--- config.mk ---
export PLATFORM = ihp-sg13g2
export DESIGN_NAME = alu_op_dispatcher
export DESIGN_NICKNAME = d
export VERILOG_FILES = /design/src/rtl/alu_op_dispatcher.sv
export SDC_FILE = /design/constraint.sdc
export NUM_CORES = 1
export LEC_CHECK = 0
export BUFFER_PORTS_ARGS = -buffer_cell sg13g2_buf_2
export CAP_MARGIN = 10
export CORE_ASPECT_RATIO = 1.4
export CORE_MARGIN = 24
export CORE_UTILIZATION = 57
export DETAILED_ROUTE_END_ITERATION = 16
export PLACE_DENSITY_LB_ADDON = 0.1
export REMOVE_ABC_BUFFERS = 1
export SYNTH_ARGS = -nofsm -noshare
export SYNTH_HDL_FRONTEND = slang
export SYNTH_SLANG_ARGS = --single-unit
--- constraint.sdc ---
create_clock -name clk -period 1.74 [get_ports clk]
set_input_delay 0.174 -clock clk [delete_from_list [all_inputs] [get_ports clk]]
set_output_delay 0.174 -clock clk [all_outputs]
set_load 0.005 [all_outputs]
--- src/rtl/alu_op_dispatcher.sv ---
// Issue stage in front of a 4-bit combinational ALU: buffers requests, issues one op at a time,
// screens illegal selects and divide/modulo-by-zero, and returns results over valid/ready.
module alu_op_dispatcher #(
  parameter int          FIFO_DEPTH = 4,
  parameter logic [7:0]  OP_MAX     = 8'h19,
  parameter int          CNT_W      = 8
) (
  input  logic             clk,
  input  logic             rst,
  input  logic             in_valid,
  output logic             in_ready,
  input  logic [3:0]       in_a,
  input  logic [3:0]       in_b,
  input  logic [7:0]       in_op,
  output logic [3:0]       alu_a,
  output logic [3:0]       alu_b,
  output logic [7:0]       alu_sel,
  input  logic [3:0]       alu_result,
  output logic             out_valid,
  input  logic             out_ready,
  output logic [3:0]       out_result,
  output logic [7:0]       out_op,
  output logic             out_err,
  output logic [CNT_W-1:0] op_count,
  output logic [CNT_W-1:0] err_count
);

  localparam int PTR_W = $clog2(FIFO_DEPTH);
  localparam logic [PTR_W:0] DEPTH_C = (PTR_W+1)'(FIFO_DEPTH);

  typedef enum logic [1:0] {IDLE, EXEC, DONE} state_t;

  state_t state, state_next;

  logic [15:0]      mem [FIFO_DEPTH];
  logic [PTR_W-1:0] wr_ptr, rd_ptr;
  logic [PTR_W:0]   count;
  logic             fifo_empty, fifo_full;
  logic             push, pop, capture, retire;

  logic [3:0] head_a, head_b;
  logic [7:0] head_op;
  logic       head_err;
  logic [7:0] cur_op;
  logic       cur_err;

  assign fifo_empty = (count == '0);
  assign fifo_full  = (count == DEPTH_C);
  assign in_ready   = !fifo_full;
  assign push       = in_valid && !fifo_full;

  assign head_a   = mem[rd_ptr][15:12];
  assign head_b   = mem[rd_ptr][11:8];
  assign head_op  = mem[rd_ptr][7:0];
  // Screening is decided at issue time so the ALU is steered onto AND for bad ops.
  assign head_err = (head_op > OP_MAX) ||
                    (((head_op == 8'h01) || (head_op == 8'h04)) && (head_b == 4'd0));

  always_ff @(posedge clk) begin
    if (push) begin
      mem[wr_ptr] <= {in_a, in_b, in_op};
    end
  end

  always_ff @(posedge clk or posedge rst) begin
    if (rst) begin
      wr_ptr <= '0;
      rd_ptr <= '0;
      count  <= '0;
    end else begin
      if (push) wr_ptr <= wr_ptr + 1'b1;
      if (pop)  rd_ptr <= rd_ptr + 1'b1;
      case ({push, pop})
        2'b10:   count <= count + 1'b1;
        2'b01:   count <= count - 1'b1;
        default: count <= count;
      endcase
    end
  end

  always_ff @(posedge clk or posedge rst) begin
    if (rst) state <= IDLE;
    else     state <= state_next;
  end

  always_comb begin
    state_next = state;
    pop        = 1'b0;
    capture    = 1'b0;
    retire     = 1'b0;
    case (state)
      IDLE: begin
        if (!fifo_empty) begin
          pop        = 1'b1;
          state_next = EXEC;
        end
      end
      EXEC: begin
        capture    = 1'b1;
        state_next = DONE;
      end
      DONE: begin
        if (out_ready) begin
          retire = 1'b1;
          if (!fifo_empty) begin
            pop        = 1'b1;
            state_next = EXEC;
          end else begin
            state_next = IDLE;
          end
        end
      end
      default: state_next = IDLE;
    endcase
  end

  always_ff @(posedge clk or posedge rst) begin
    if (rst) begin
      alu_a      <= '0;
      alu_b      <= '0;
      alu_sel    <= '0;
      cur_op     <= '0;
      cur_err    <= 1'b0;
      out_valid  <= 1'b0;
      out_result <= '0;
      out_op     <= '0;
      out_err    <= 1'b0;
      op_count   <= '0;
      err_count  <= '0;
    end else begin
      if (pop) begin
        alu_a   <= head_a;
        alu_b   <= head_b;
        alu_sel <= head_err ? 8'h10 : head_op;
        cur_op  <= head_op;
        cur_err <= head_err;
      end
      if (capture) begin
        out_result <= cur_err ? 4'd0 : alu_result;
        out_err    <= cur_err;
        out_op     <= cur_op;
        out_valid  <= 1'b1;
      end
      if (retire) begin
        out_valid <= 1'b0;
        if (op_count != '1) op_count <= op_count + 1'b1;
        if (out_err && (err_count != '1)) err_count <= err_count + 1'b1;
      end
    end
  end

endmodule

==> results of run 1 <==
-- metal layers --
layer	vias up	part of all wire [%]	GRT usage [%]
Metal1	1810	-	-
Metal5	-	0	0
Metal2	1526	56	18.0
Metal4	0	0.70	0
Metal3	22	44	10.9
-- state kept, by name (all words and copies together) (netlist names) --
register	cells
op_count	8
cur_err	1
err_count	8
count	3
cur_op	8
rd_ptr	2
out_op	8
wr_ptr	2
alu_sel	5
alu_b	4
alu_a	4
out_result	4
state	2
out_err	1
mem	64
out_valid	1
-- stage by stage --
step	util, %	total power, W	setup slack [ns]	instances	cell area, sq um
detailed placement	64.6	0.00920	0.309	526	10900
global placement	64.6	0.00911	0.330	526	10900
finish	74.2	0.0130	0.294	584	12500
floorplan	-	0.00824	0.127	428	10100
global route	74.2	0.0135	0.141	584	12500
CTS	74.1	0.0131	0.291	583	12500
-- final timing paths --
path                       slack (ns)            to       from
setup / recovery                 0.29    alu_sel[4]  rd_ptr[0]
min in group asynchronous        0.12     out_op[2]        rst
setup reg to reg                 0.29    alu_sel[4]  rd_ptr[0]
max in group asynchronous        1.07  err_count[3]        rst
hold reg to reg                  0.28     out_op[4]  out_op[4]
hold / removal                   0.03     mem[3][7]   in_op[7]
-- Yosys cell counts --
cell type  number
inv_1          10
o21ai_1        17
nor2_1          5
a21oi_1         8
tielo           1
nand2_1        27
nand3b_1        3
nor2_2          1
xnor2_1        14
mux2_1         79
or2_1           4
and4_1          1
buf_16          2
nand2b_1        9
nand4_1         2
buf_1           6
buf_8           5
nor3_2          2
a22oi_1         1
or3_1           2
tiehi           1
and3_1          1
a21o_1          3
nor4_2          2
xor2_1          5
mux2_2          1
nor3_1          3
a21oi_2         2
nand2_2         1
nand3_1         8
buf_4          11
and2_1          5
nor2b_1         4
dfrbpq_1      125
mux4_1         16
-- placed cells by master, fill, tap and decap left out, types with 14 or more instances in the layout --
cell type    n
dfrbpq_1   125
mux2_1      79
buf_2       69
tiehi       64
buf_8       35
nand2_1     27
buf_1       26
o21ai_1     17
mux4_1      16
buf_16      16
xnor2_1     14
-- layout make-up --
type,count,area (sq um)
Clock buffer,49,1500
Clock inverter,3,16.3
Fill cell,639,4370
Inverter,10,54.4
Multi-Input combinational cell,226,3390
Sequential cell,125,6120
Tie cell,67,486
Timing Repair Buffer,104,974
-- logic make-up (layout without fill, tap and decap cells) --
group	Yosys count	in the layout	synth area share [%]
simple gates	80	80	7.43
buf+inv	34	166	4.67
flops	125	125	61.3
other cells	2	67	0.145
compound gates	31	31	3.05
xor+xnor	19	19	2.76
mux	96	96	20.7
-- what timing repair did --
item / CTS / global route
hold buffers: 5 / 1
endpoints found under the hold margin: 5 / 1
setup endpoints to repair: 0 / 0
-- power groups by stage --
stage / clock (W) / combinational, W / sequential [W]
after global placement: 0 / 0.00281 / 0.00630
after floorplan: 0 / 0.00202 / 0.00621
final: 0.00379 / 0.00288 / 0.00629
after CTS: 0.00382 / 0.00292 / 0.00631
after detailed placement: 0 / 0.00288 / 0.00632
after global routing: 0.00398 / 0.00315 / 0.00640
==> impl_metrics.json, run 1 <==
{
  "fin_nets": 607,
  "ys_ff_latch": 125,
  "grt_pass1_wl_um": 25800,
  "hold_ws_ns": 0.0294,
  "violations": "max-fanout violations",
  "finalSetupViolations": 0,
  "drtIter0Drc": 148,
  "crit_type": "reg -> reg",
  "place_hpwl_um": 12100,
  "rows": 40,
  "cts_made_buffers": 49,
  "crit_path_end_kind": "flop",
  "critical_path_arrival_ns": 1.68,
  "tightest_slew_ns": 0.311,
  "grt_overflow": 0,
  "synth_area_leader_cell": "dfrbpq_1",
  "die_h_um": 205,
  "hold_viol": 0,
  "fin_crit_ns": 1.45,
  "grt_pass1_vias": 3638,
  "critPathMaxStageDelay_ns": 0.31,
  "powerDensity_nw_per_um2": 1030,
  "ys_warn_count": 1,
  "rsz0062_at_grt": "false",
  "finClkSkew_ns": 0.00927,
  "cts_tree": "done",
  "cts_max_level": 5,
  "synth.cell_area_sq_um": 9990,
  "hold_depth": 2,
  "route.detailed.drc": 0,
  "seq_area_frac_synth_pct": 61.3,
  "cts_setup_buffers": 0,
  "p_int_w": 0.0102,
  "p_clk_share_pct": 29.2,
  "netlist_top_cells_area": "dfrbpq_1 61%, mux2_1 14%, mux4_1 6.1%, xnor2_1 2.0%, nand2_1 2.0%",
  "p_sw_share_pct": 21.3,
  "p_comb_share_pct": 22.2,
  "antenna_found_initial": 0,
  "leakagePower_nw": 389,
  "clock_latency_ns": 0.36,
  "synth_top_area_share_pct": 61.3,
  "wl_metal2_um": 9160,
  "coreArea_sq_um": 16900,
  "cp_num_buf_inv": 1,
  "drtAntennaViolNets": 0,
  "fmax_mhz": 692,
  "gp_congestion": 0.547,
  "crit_family": "simple AND/OR/NAND/NOR gates",
  "period_share_pct": 83.1,
  "slowest_stage": "dfrbpq_1",
  "relSlewSlack_pct": 87.6,
  "cts_resized": 0,
  "syn_to_final_growth_pct": 25.6,
  "wl_per_cell_um": 28.2,
  "vias": 3358,
  "final_layout_size_suffix_gt1_share_pct": 22.3,
  "crit_path_cell_trace": "buf_4 -> mux4_1 -> nor4_2 -> nand4_1 -> o21ai_1 -> nand3b_1",
  "worstRegToRegCells": 6,
  "status": "finished, violations left",
  "cp_max_fo": 7,
  "io_buffers": 67,
  "synth_area_per_cell_sq_um": 25.8,
  "required_ns": 1.98,
  "wl_um": 16500,
  "vias_per_cell": 5.75,
  "cp-start-kind": "flop",
  "initial_core_util_pct": 59.1,
  "vdd_drop_max_mv": 10.3,
  "route.metal3.wl_um": 7180,
  "gr-usage-all-layers_pct": 7.03,
  "dr.pass1.iters": 4,
  "cts-root-buf": "buf_8",
  "n_antenna_cell": 0,
  "die_area_sq_um": 32700,
  "ys_types": 35,
  "p_seq_share_pct": 48.5,
  "slew_viol_final": 0,
  "wl_metal4_um": 115,
  "hold_path.class": "in -> reg",
  "grt_max_degree": 17,
  "cts.sinks": 125,
  "max_cap_violations": 0,
  "setup_tns_ns": 0,
  "clk_transition_reported_paths_ns": 0.02,
  "taps": 0,
  "die_w_um": 160,
  "syn_inst": 387,
  "worst-path-stages": 6,
  "io-pin-count": 71,
  "drv_fanout": 1,
  "clk_path_buf_depth": 3,
  "p_sw_w": 0.00275
}
(Power assumes the default switching activity.)
==> run 2, diff against run 1 <==
==> constraint.sdc (replaced) <==
create_clock -name clk -period 1.4 [get_ports clk]
set_input_delay 0.14 -clock clk [delete_from_list [all_inputs] [get_ports clk]]
set_output_delay 0.14 -clock clk [all_outputs]
set_load 0.005 [all_outputs]
==> run 2 against run 1 <==
  * The flow still finishes with violations (max-fanout violations)
  * Die area did not move
  * Setup slack got worse by 0.21 ns
  * Sequential share of layout area fell by 1.5 points
  * Clock skew fell by 0.0059 ns
  * Largest cell class unchanged
  * Via count rose by 1.5%
  * Cell count rose by 4.5%
  * Total power rose by 25%
  * Hold slack improved by 0.053 ns
==> impl_metrics.json, run 2 (synthesized netlist as in run 1, its figures left out) <==
{
  "cts_made_buffers": 49,
  "die_w_um": 160,
  "finClkSkew_ns": 0.00335,
  "drv_fanout": 1,
  "slowest_stage": "mux4_1",
  "vias_per_cell": 5.59,
  "cts_max_level": 5,
  "coreArea_sq_um": 16900,
  "seq_area_sq_um": 6120,
  "drtAntennaViolNets": 0,
  "cts-root-buf": "buf_8",
  "violations": "max-fanout violations",
  "p_clk_share_pct": 28.9,
  "drtIter0Drc": 148,
  "grt_overflow": 0,
  "p_int_w": 0.0128,
  "rows": 40,
  "largest_reg_flops": 64,
  "multiInputGateArea_sq_um": 3390,
  "n_antenna_cell": 0,
  "clock_latency_ns": 0.36,
  "vias": 3407,
  "critical_path_arrival_ns": 1.56,
  "grt_pass1_vias": 3799,
  "fin_nets": 633,
  "gp_congestion": 0.548,
  "relSlewSlack_pct": 89.3,
  "powerDensity_nw_per_um2": 1250,
  "route.metal3.wl_um": 6970,
  "p_sw_w": 0.00342,
  "p_sw_share_pct": 21.1,
  "setup_tns_ns": 0,
  "cp_max_fo": 8,
  "hold_viol": 0,
  "place_hpwl_um": 12300,
  "die_area_sq_um": 32700,
  "wl_per_cell_um": 27.1,
  "tightest_slew_ns": 0.269,
  "slew_viol_final": 0,
  "critPathMaxStageDelay_ns": 0.27,
  "crit_type": "reg -> reg",
  "clk_path_buf_depth": 3,
  "cts.sinks": 125,
  "vdd_drop_max_mv": 12.4,
  "io-pin-count": 71,
  "die_h_um": 205,
  "route.detailed.drc": 0,
  "layout_commonest_cell": "dfrbpq_1",
  "n_fill_cell": 639,
  "rsz0062_at_grt": "false",
  "crit_family": "simple AND/OR/NAND/NOR gates",
  "period_share_pct": 93.9,
  "final_layout_size_suffix_gt1_share_pct": 23.1,
  "finalSetupViolations": 0,
  "cp-start-kind": "flop",
  "fmax_mhz": 760,
  "grt_max_degree": 17,
  "taps": 0,
  "leakagePower_nw": 370,
  "p_seq_share_pct": 48.2,
  "cts_tree": "done",
  "hold_path.class": "in -> reg",
  "initial_core_util_pct": 59.1,
  "grt_pass1_wl_um": 26200,
  "gr-usage-all-layers_pct": 7.06,
  "top_register": "mem",
  "io_buffers": 67,
  "antenna_found_initial": 0,
  "crit_path_end_kind": "flop",
  "syn_to_final_growth_pct": 29.5,
  "wl_um": 16500,
  "dr.pass1.iters": 4,
  "clk_transition_reported_paths_ns": 0.02,
  "status": "finished, violations left",
  "required_ns": 1.64,
  "wl_metal2_um": 9430,
  "max_cap_violations": 0,
  "p_comb_share_pct": 22.9,
  "final_cell_mix": "125 x dfrbpq_1, 79 x mux2_1, 73 x buf_2",
  "p_total_w": 0.0162,
  "crit_path_cell_trace": "buf_8 -> mux4_1 -> nor4_2 -> nand4_1 -> o21ai_1 -> nand3b_1",
  "wl_metal4_um": 109,
  "cp_num_buf_inv": 1,
  "fin_crit_ns": 1.31,
  "top_layer": "Metal4"
}
[run 2: what timing repair did]
| item | in CTS | in global routing |
|---|---|---|
| hold endpoints to repair | 64 | 0 |
| resized for setup | 0 | 1 |
| setup buffers | 0 | 2 |
| hold buffers | 21 | 0 |
| endpoints found under the setup margin | 0 | 5 |
[run 2: final timing paths]
check	start	endpoint	slack, ns	cells after the start
hold / removal	in_valid	wr_ptr[1]	0.08	5
setup / recovery	rd_ptr[0]	alu_sel[4]	0.09	6
min in group asynchronous	rst	count[2]	0.13	2
setup reg to reg	rd_ptr[0]	alu_sel[4]	0.09	6
hold reg to reg	out_result[3]	out_result[3]	0.28	2
max in group asynchronous	rst	alu_a[2]	0.97	3
[run 2: cell type report]
cell class | count | area share [%]
inverter | 10 | 0.421
sequential | 125 | 47.3
tie | 67 | 3.76
timing repair buffer | 130 | 10.6
clock inverter | 3 | 0.126
multi-input combinational | 226 | 26.2
clock buffer | 49 | 11.6
[run 2: power by group through the flow]
stage | clock network [W] | logic, W | registers (W)
floorplan | 0 | 0.00252 | 0.00772
global placement | 0 | 0.00358 | 0.00782
detailed placement | 0 | 0.00366 | 0.00785
CTS | 0.00472 | 0.00373 | 0.00783
global route | 0.00492 | 0.00405 | 0.00796
finish | 0.00468 | 0.00372 | 0.00781
[run 2: metal layers]
layer,vias to the layer above,global-route usage (%)
Metal4,0,0.0689
Metal5,-,0
Metal3,22,10.6
Metal1,1869,-
Metal2,1516,18.5
[run 2: stage by stage]
step           instance area [sq um]  hold slack [ns]  worst slack, ns  cells  utilization, %
3_5_place_dp                   11100            0.275           0.0434    535            65.4
6_report                       12900           0.0825           0.0850    610            76.5
2_1_floorplan                  10100            0.221           -0.213    428               -
3_3_place_gp                   11100            0.271           0.0947    534            65.4
4_1_cts                        12900           0.0671           0.0324    608            76.4
5_1_grt                        12900           0.0734          0.00931    610            76.5
[run 2: worst reg2reg max path, stage by stage (launching register included)]
cell and delay, ns:
dfrbpq_1 0.22, buf_8 0.12, mux4_1 0.28, nor4_2 0.15, nand4_1 0.14, o21ai_1 0.15, nand3b_1 0.14
==> run 3, diff against run 2 <==
--- a/config.mk
+++ b/config.mk
@@ -9,7 +9,7 @@
 export CAP_MARGIN = 10
 export CORE_ASPECT_RATIO = 1.4
 export CORE_MARGIN = 24
-export CORE_UTILIZATION = 57
+export CORE_UTILIZATION = 52
 export DETAILED_ROUTE_END_ITERATION = 16
 export PLACE_DENSITY_LB_ADDON = 0.1
 export REMOVE_ABC_BUFFERS = 1
==> constraint.sdc (replaced) <==
create_clock -name clk -period 1.2 [get_ports clk]
set_input_delay 0.12 -clock clk [delete_from_list [all_inputs] [get_ports clk]]
set_output_delay 0.12 -clock clk [all_outputs]
set_load 0.005 [all_outputs]
==> run 3 against run 2 <==
  * The run ends with max-fanout violations, negative setup slack unresolved
  * Setup slack got worse by 0.11 ns
  * Wire length rose by 3.9%
  * Fmax rose by 7.5%
  * Largest power group unchanged
  * Count of clock-buffer cells in the layout did not move
  * Highest routed layer unchanged
  * Non-clock buffer count rose by 21
  * Total power rose by 18%
==> impl_metrics.json, run 3 (synthesized netlist as in run 1, its figures left out) <==
{
  "status": "finished, violations left",
  "violations": "max-fanout violations, negative setup slack",
  "period_share_pct": 102,
  "grt_pass1_wl_um": 26400,
  "p_clk_share_pct": 28.6,
  "die_w_um": 165,
  "cts_made_buffers": 49,
  "die_h_um": 212,
  "cts_tree": "done",
  "place_hpwl_um": 12500,
  "finalSetupViolations": 2,
  "powerDensity_nw_per_um2": 1460,
  "vias_per_cell": 5.63,
  "slowest_stage": "mux4_1",
  "taps": 0,
  "wl_um": 17200,
  "rsz0062_at_grt": "true",
  "rrSetupSlack_ns": -0.02,
  "setup_slack_ns": -0.0236,
  "max_cap_violations": 0,
  "cts.sinks": 125,
  "p_comb_share_pct": 24.0,
  "drtIter0Drc": 138,
  "crit_path_end_kind": "flop",
  "vdd_drop_max_mv": 14.7,
  "cp-start-kind": "flop",
  "clk_path_buf_depth": 3,
  "largest_reg_flops": 64,
  "p_sw_share_pct": 21.3,
  "worstReg2RegStart": "rd_ptr[0]",
  "fin_crit_ns": 1.22,
  "p_int_w": 0.0151,
  "die_area_sq_um": 35000,
  "pre_cts_ws_ns": -0.0982,
  "n_fill_cell": 769,
  "initial_core_util_pct": 53.7,
  "hold_depth": 5,
  "gp_congestion": 0.519,
  "clock_latency_ns": 0.37,
  "coreArea_sq_um": 18600,
  "n_antenna_cell": 0,
  "required_ns": 1.44,
  "final_layout_size_suffix_gt1_share_pct": 24.2,
  "wl_per_cell_um": 27.2,
  "antenna_found_initial": 0,
  "reg2reg_to": "alu_sel[4]",
  "hold_ws_ns": 0.0727,
  "p_sw_w": 0.00408,
  "p_seq_share_pct": 47.4,
  "leakagePower_nw": 464,
  "crit_path_cell_trace": "buf_8 -> mux4_1 -> nor4_2 -> nand4_1 -> o21ai_1 -> nand3b_1",
  "crit_type": "reg -> reg",
  "slew_viol_final": 0,
  "final_cell_mix": "122 x dfrbpq_1, 81 x buf_2, 79 x mux2_1",
  "fin_nets": 654,
  "dr.pass1.iters": 4,
  "cts_max_level": 5,
  "critical_path_arrival_ns": 1.46,
  "rows": 42,
  "top_register": "mem",
  "fmax_mhz": 817,
  "stdcell_count": 631,
  "whs_endpoint": "wr_ptr[1]",
  "tightest_slew_ns": 0.249,
  "io-pin-count": 71,
  "finClkSkew_ns": 0.00614,
  "vias": 3550,
  "hold_path.class": "in -> reg",
  "layout_commonest_cell": "dfrbpq_1",
  "hold_path_startpoint": "in_valid",
  "grt_max_degree": 17,
  "cts-root-buf": "buf_8",
  "hold_viol": 0,
  "drv_fanout": 1,
  "clk_transition_reported_paths_ns": 0.02,
  "io_buffers": 67,
  "relSlewSlack_pct": 90.1,
  "grt_overflow": 0,
  "route.detailed.drc": 0,
  "worstRegToRegCells": 6,
  "grt_pass1_vias": 3855,
  "cp_max_fo": 6,
  "syn_to_final_growth_pct": 31.3,
  "p_total_w": 0.0192,
  "gr-usage-all-layers_pct": 6.79,
  "dp_cells": 553,
  "drtAntennaViolNets": 0,
  "critPathMaxStageDelay_ns": 0.24
}
## run 3: cell types whose count changed in the layout (fill, tap and decap cells not counted)
cell / change
a21oi_2: +1
nor3_2: +1
buf_1: +14
nor3_1: -1
buf_2: +8
buf_4: -1
dfrbpq_2: +3
dfrbpq_1: -3
a21oi_1: -1
## run 3: power by group through the flow
| stage | Clock [W] | Sequential (W) | Combinational (W) |
|---|---|---|---|
| after floorplan | 0 | 0.00901 | 0.00293 |
| after global placement | 0 | 0.00907 | 0.00441 |
| after detailed placement | 0 | 0.00912 | 0.00448 |
| after CTS | 0.00553 | 0.00911 | 0.00461 |
| after global routing | 0.00574 | 0.00926 | 0.00503 |
| final | 0.00548 | 0.00909 | 0.00461 |
## run 3: metrics by stage
step                util (%)  setup TNS [ns]  area [sq um]
CTS                     70.2         -0.0302         13000
finish                  70.6         -0.0380         13100
floorplan                  -          -25.04         10100
detailed placement      60.0          -0.506         11100
global placement        60.0          -0.219         11100
global route            70.6          -0.222         13100
## run 3: area by class of cell
cell class / instances / area, sq um / area share [%]
multi-input cells: 226 / 3400 / 25.9
clock buffers: 49 / 1500 / 11.5
flip-flops and latches: 125 / 6130 / 46.7
repair buffers: 151 / 1530 / 11.6
clock inverters: 3 / 16.3 / 0.124
inverters: 10 / 54.4 / 0.415
tie cells: 67 / 486 / 3.71
## run 3: routing by layer
layer / wire, um / share of wire (%) / vias to the layer above / global-route usage [%]
Metal4: 252 / 1.5 / 0 / 0
Metal1: - / - / 1903 / -
Metal3: 7500 / 44 / 41 / 10.5
Metal2: 9400 / 55 / 1606 / 17.4
Metal5: 0 / 0 / - / 0
## run 3: worst max-delay path: cells and delay by family (launching register included)
| family | cells | cell delay [ns] |
|---|---|---|
| simple gates | 3 | 0.42 |
| mux | 1 | 0.24 |
| flops | 1 | 0.21 |
| compound gates | 1 | 0.14 |
| buf+inv | 1 | 0.10 |
## run 3: how the worst max path moves through the flow
stage / start / slack (ns) / endpoint / cells after the start
floorplan: rd_ptr[0] / -0.41 / alu_sel[4] / 5
global placement: rd_ptr[0] / -0.06 / alu_sel[4] / 6
detailed placement: rd_ptr[0] / -0.1 / alu_sel[4] / 6
CTS: rd_ptr[0] / -0.02 / cur_err / 6
global route: rd_ptr[0] / -0.06 / cur_err / 6
finish: rd_ptr[0] / -0.02 / alu_sel[4] / 6
## run 3: repair_timing
| action | CTS | global route |
|---|---|---|
| hold buffers | 21 | 0 |
| resized for setup | 8 | 8 |
| endpoints found under the hold margin | 69 | 0 |
| pin swaps | 1 | 5 |
| setup buffers | 0 | 5 |
| setup endpoints to repair | 25 | 67 |
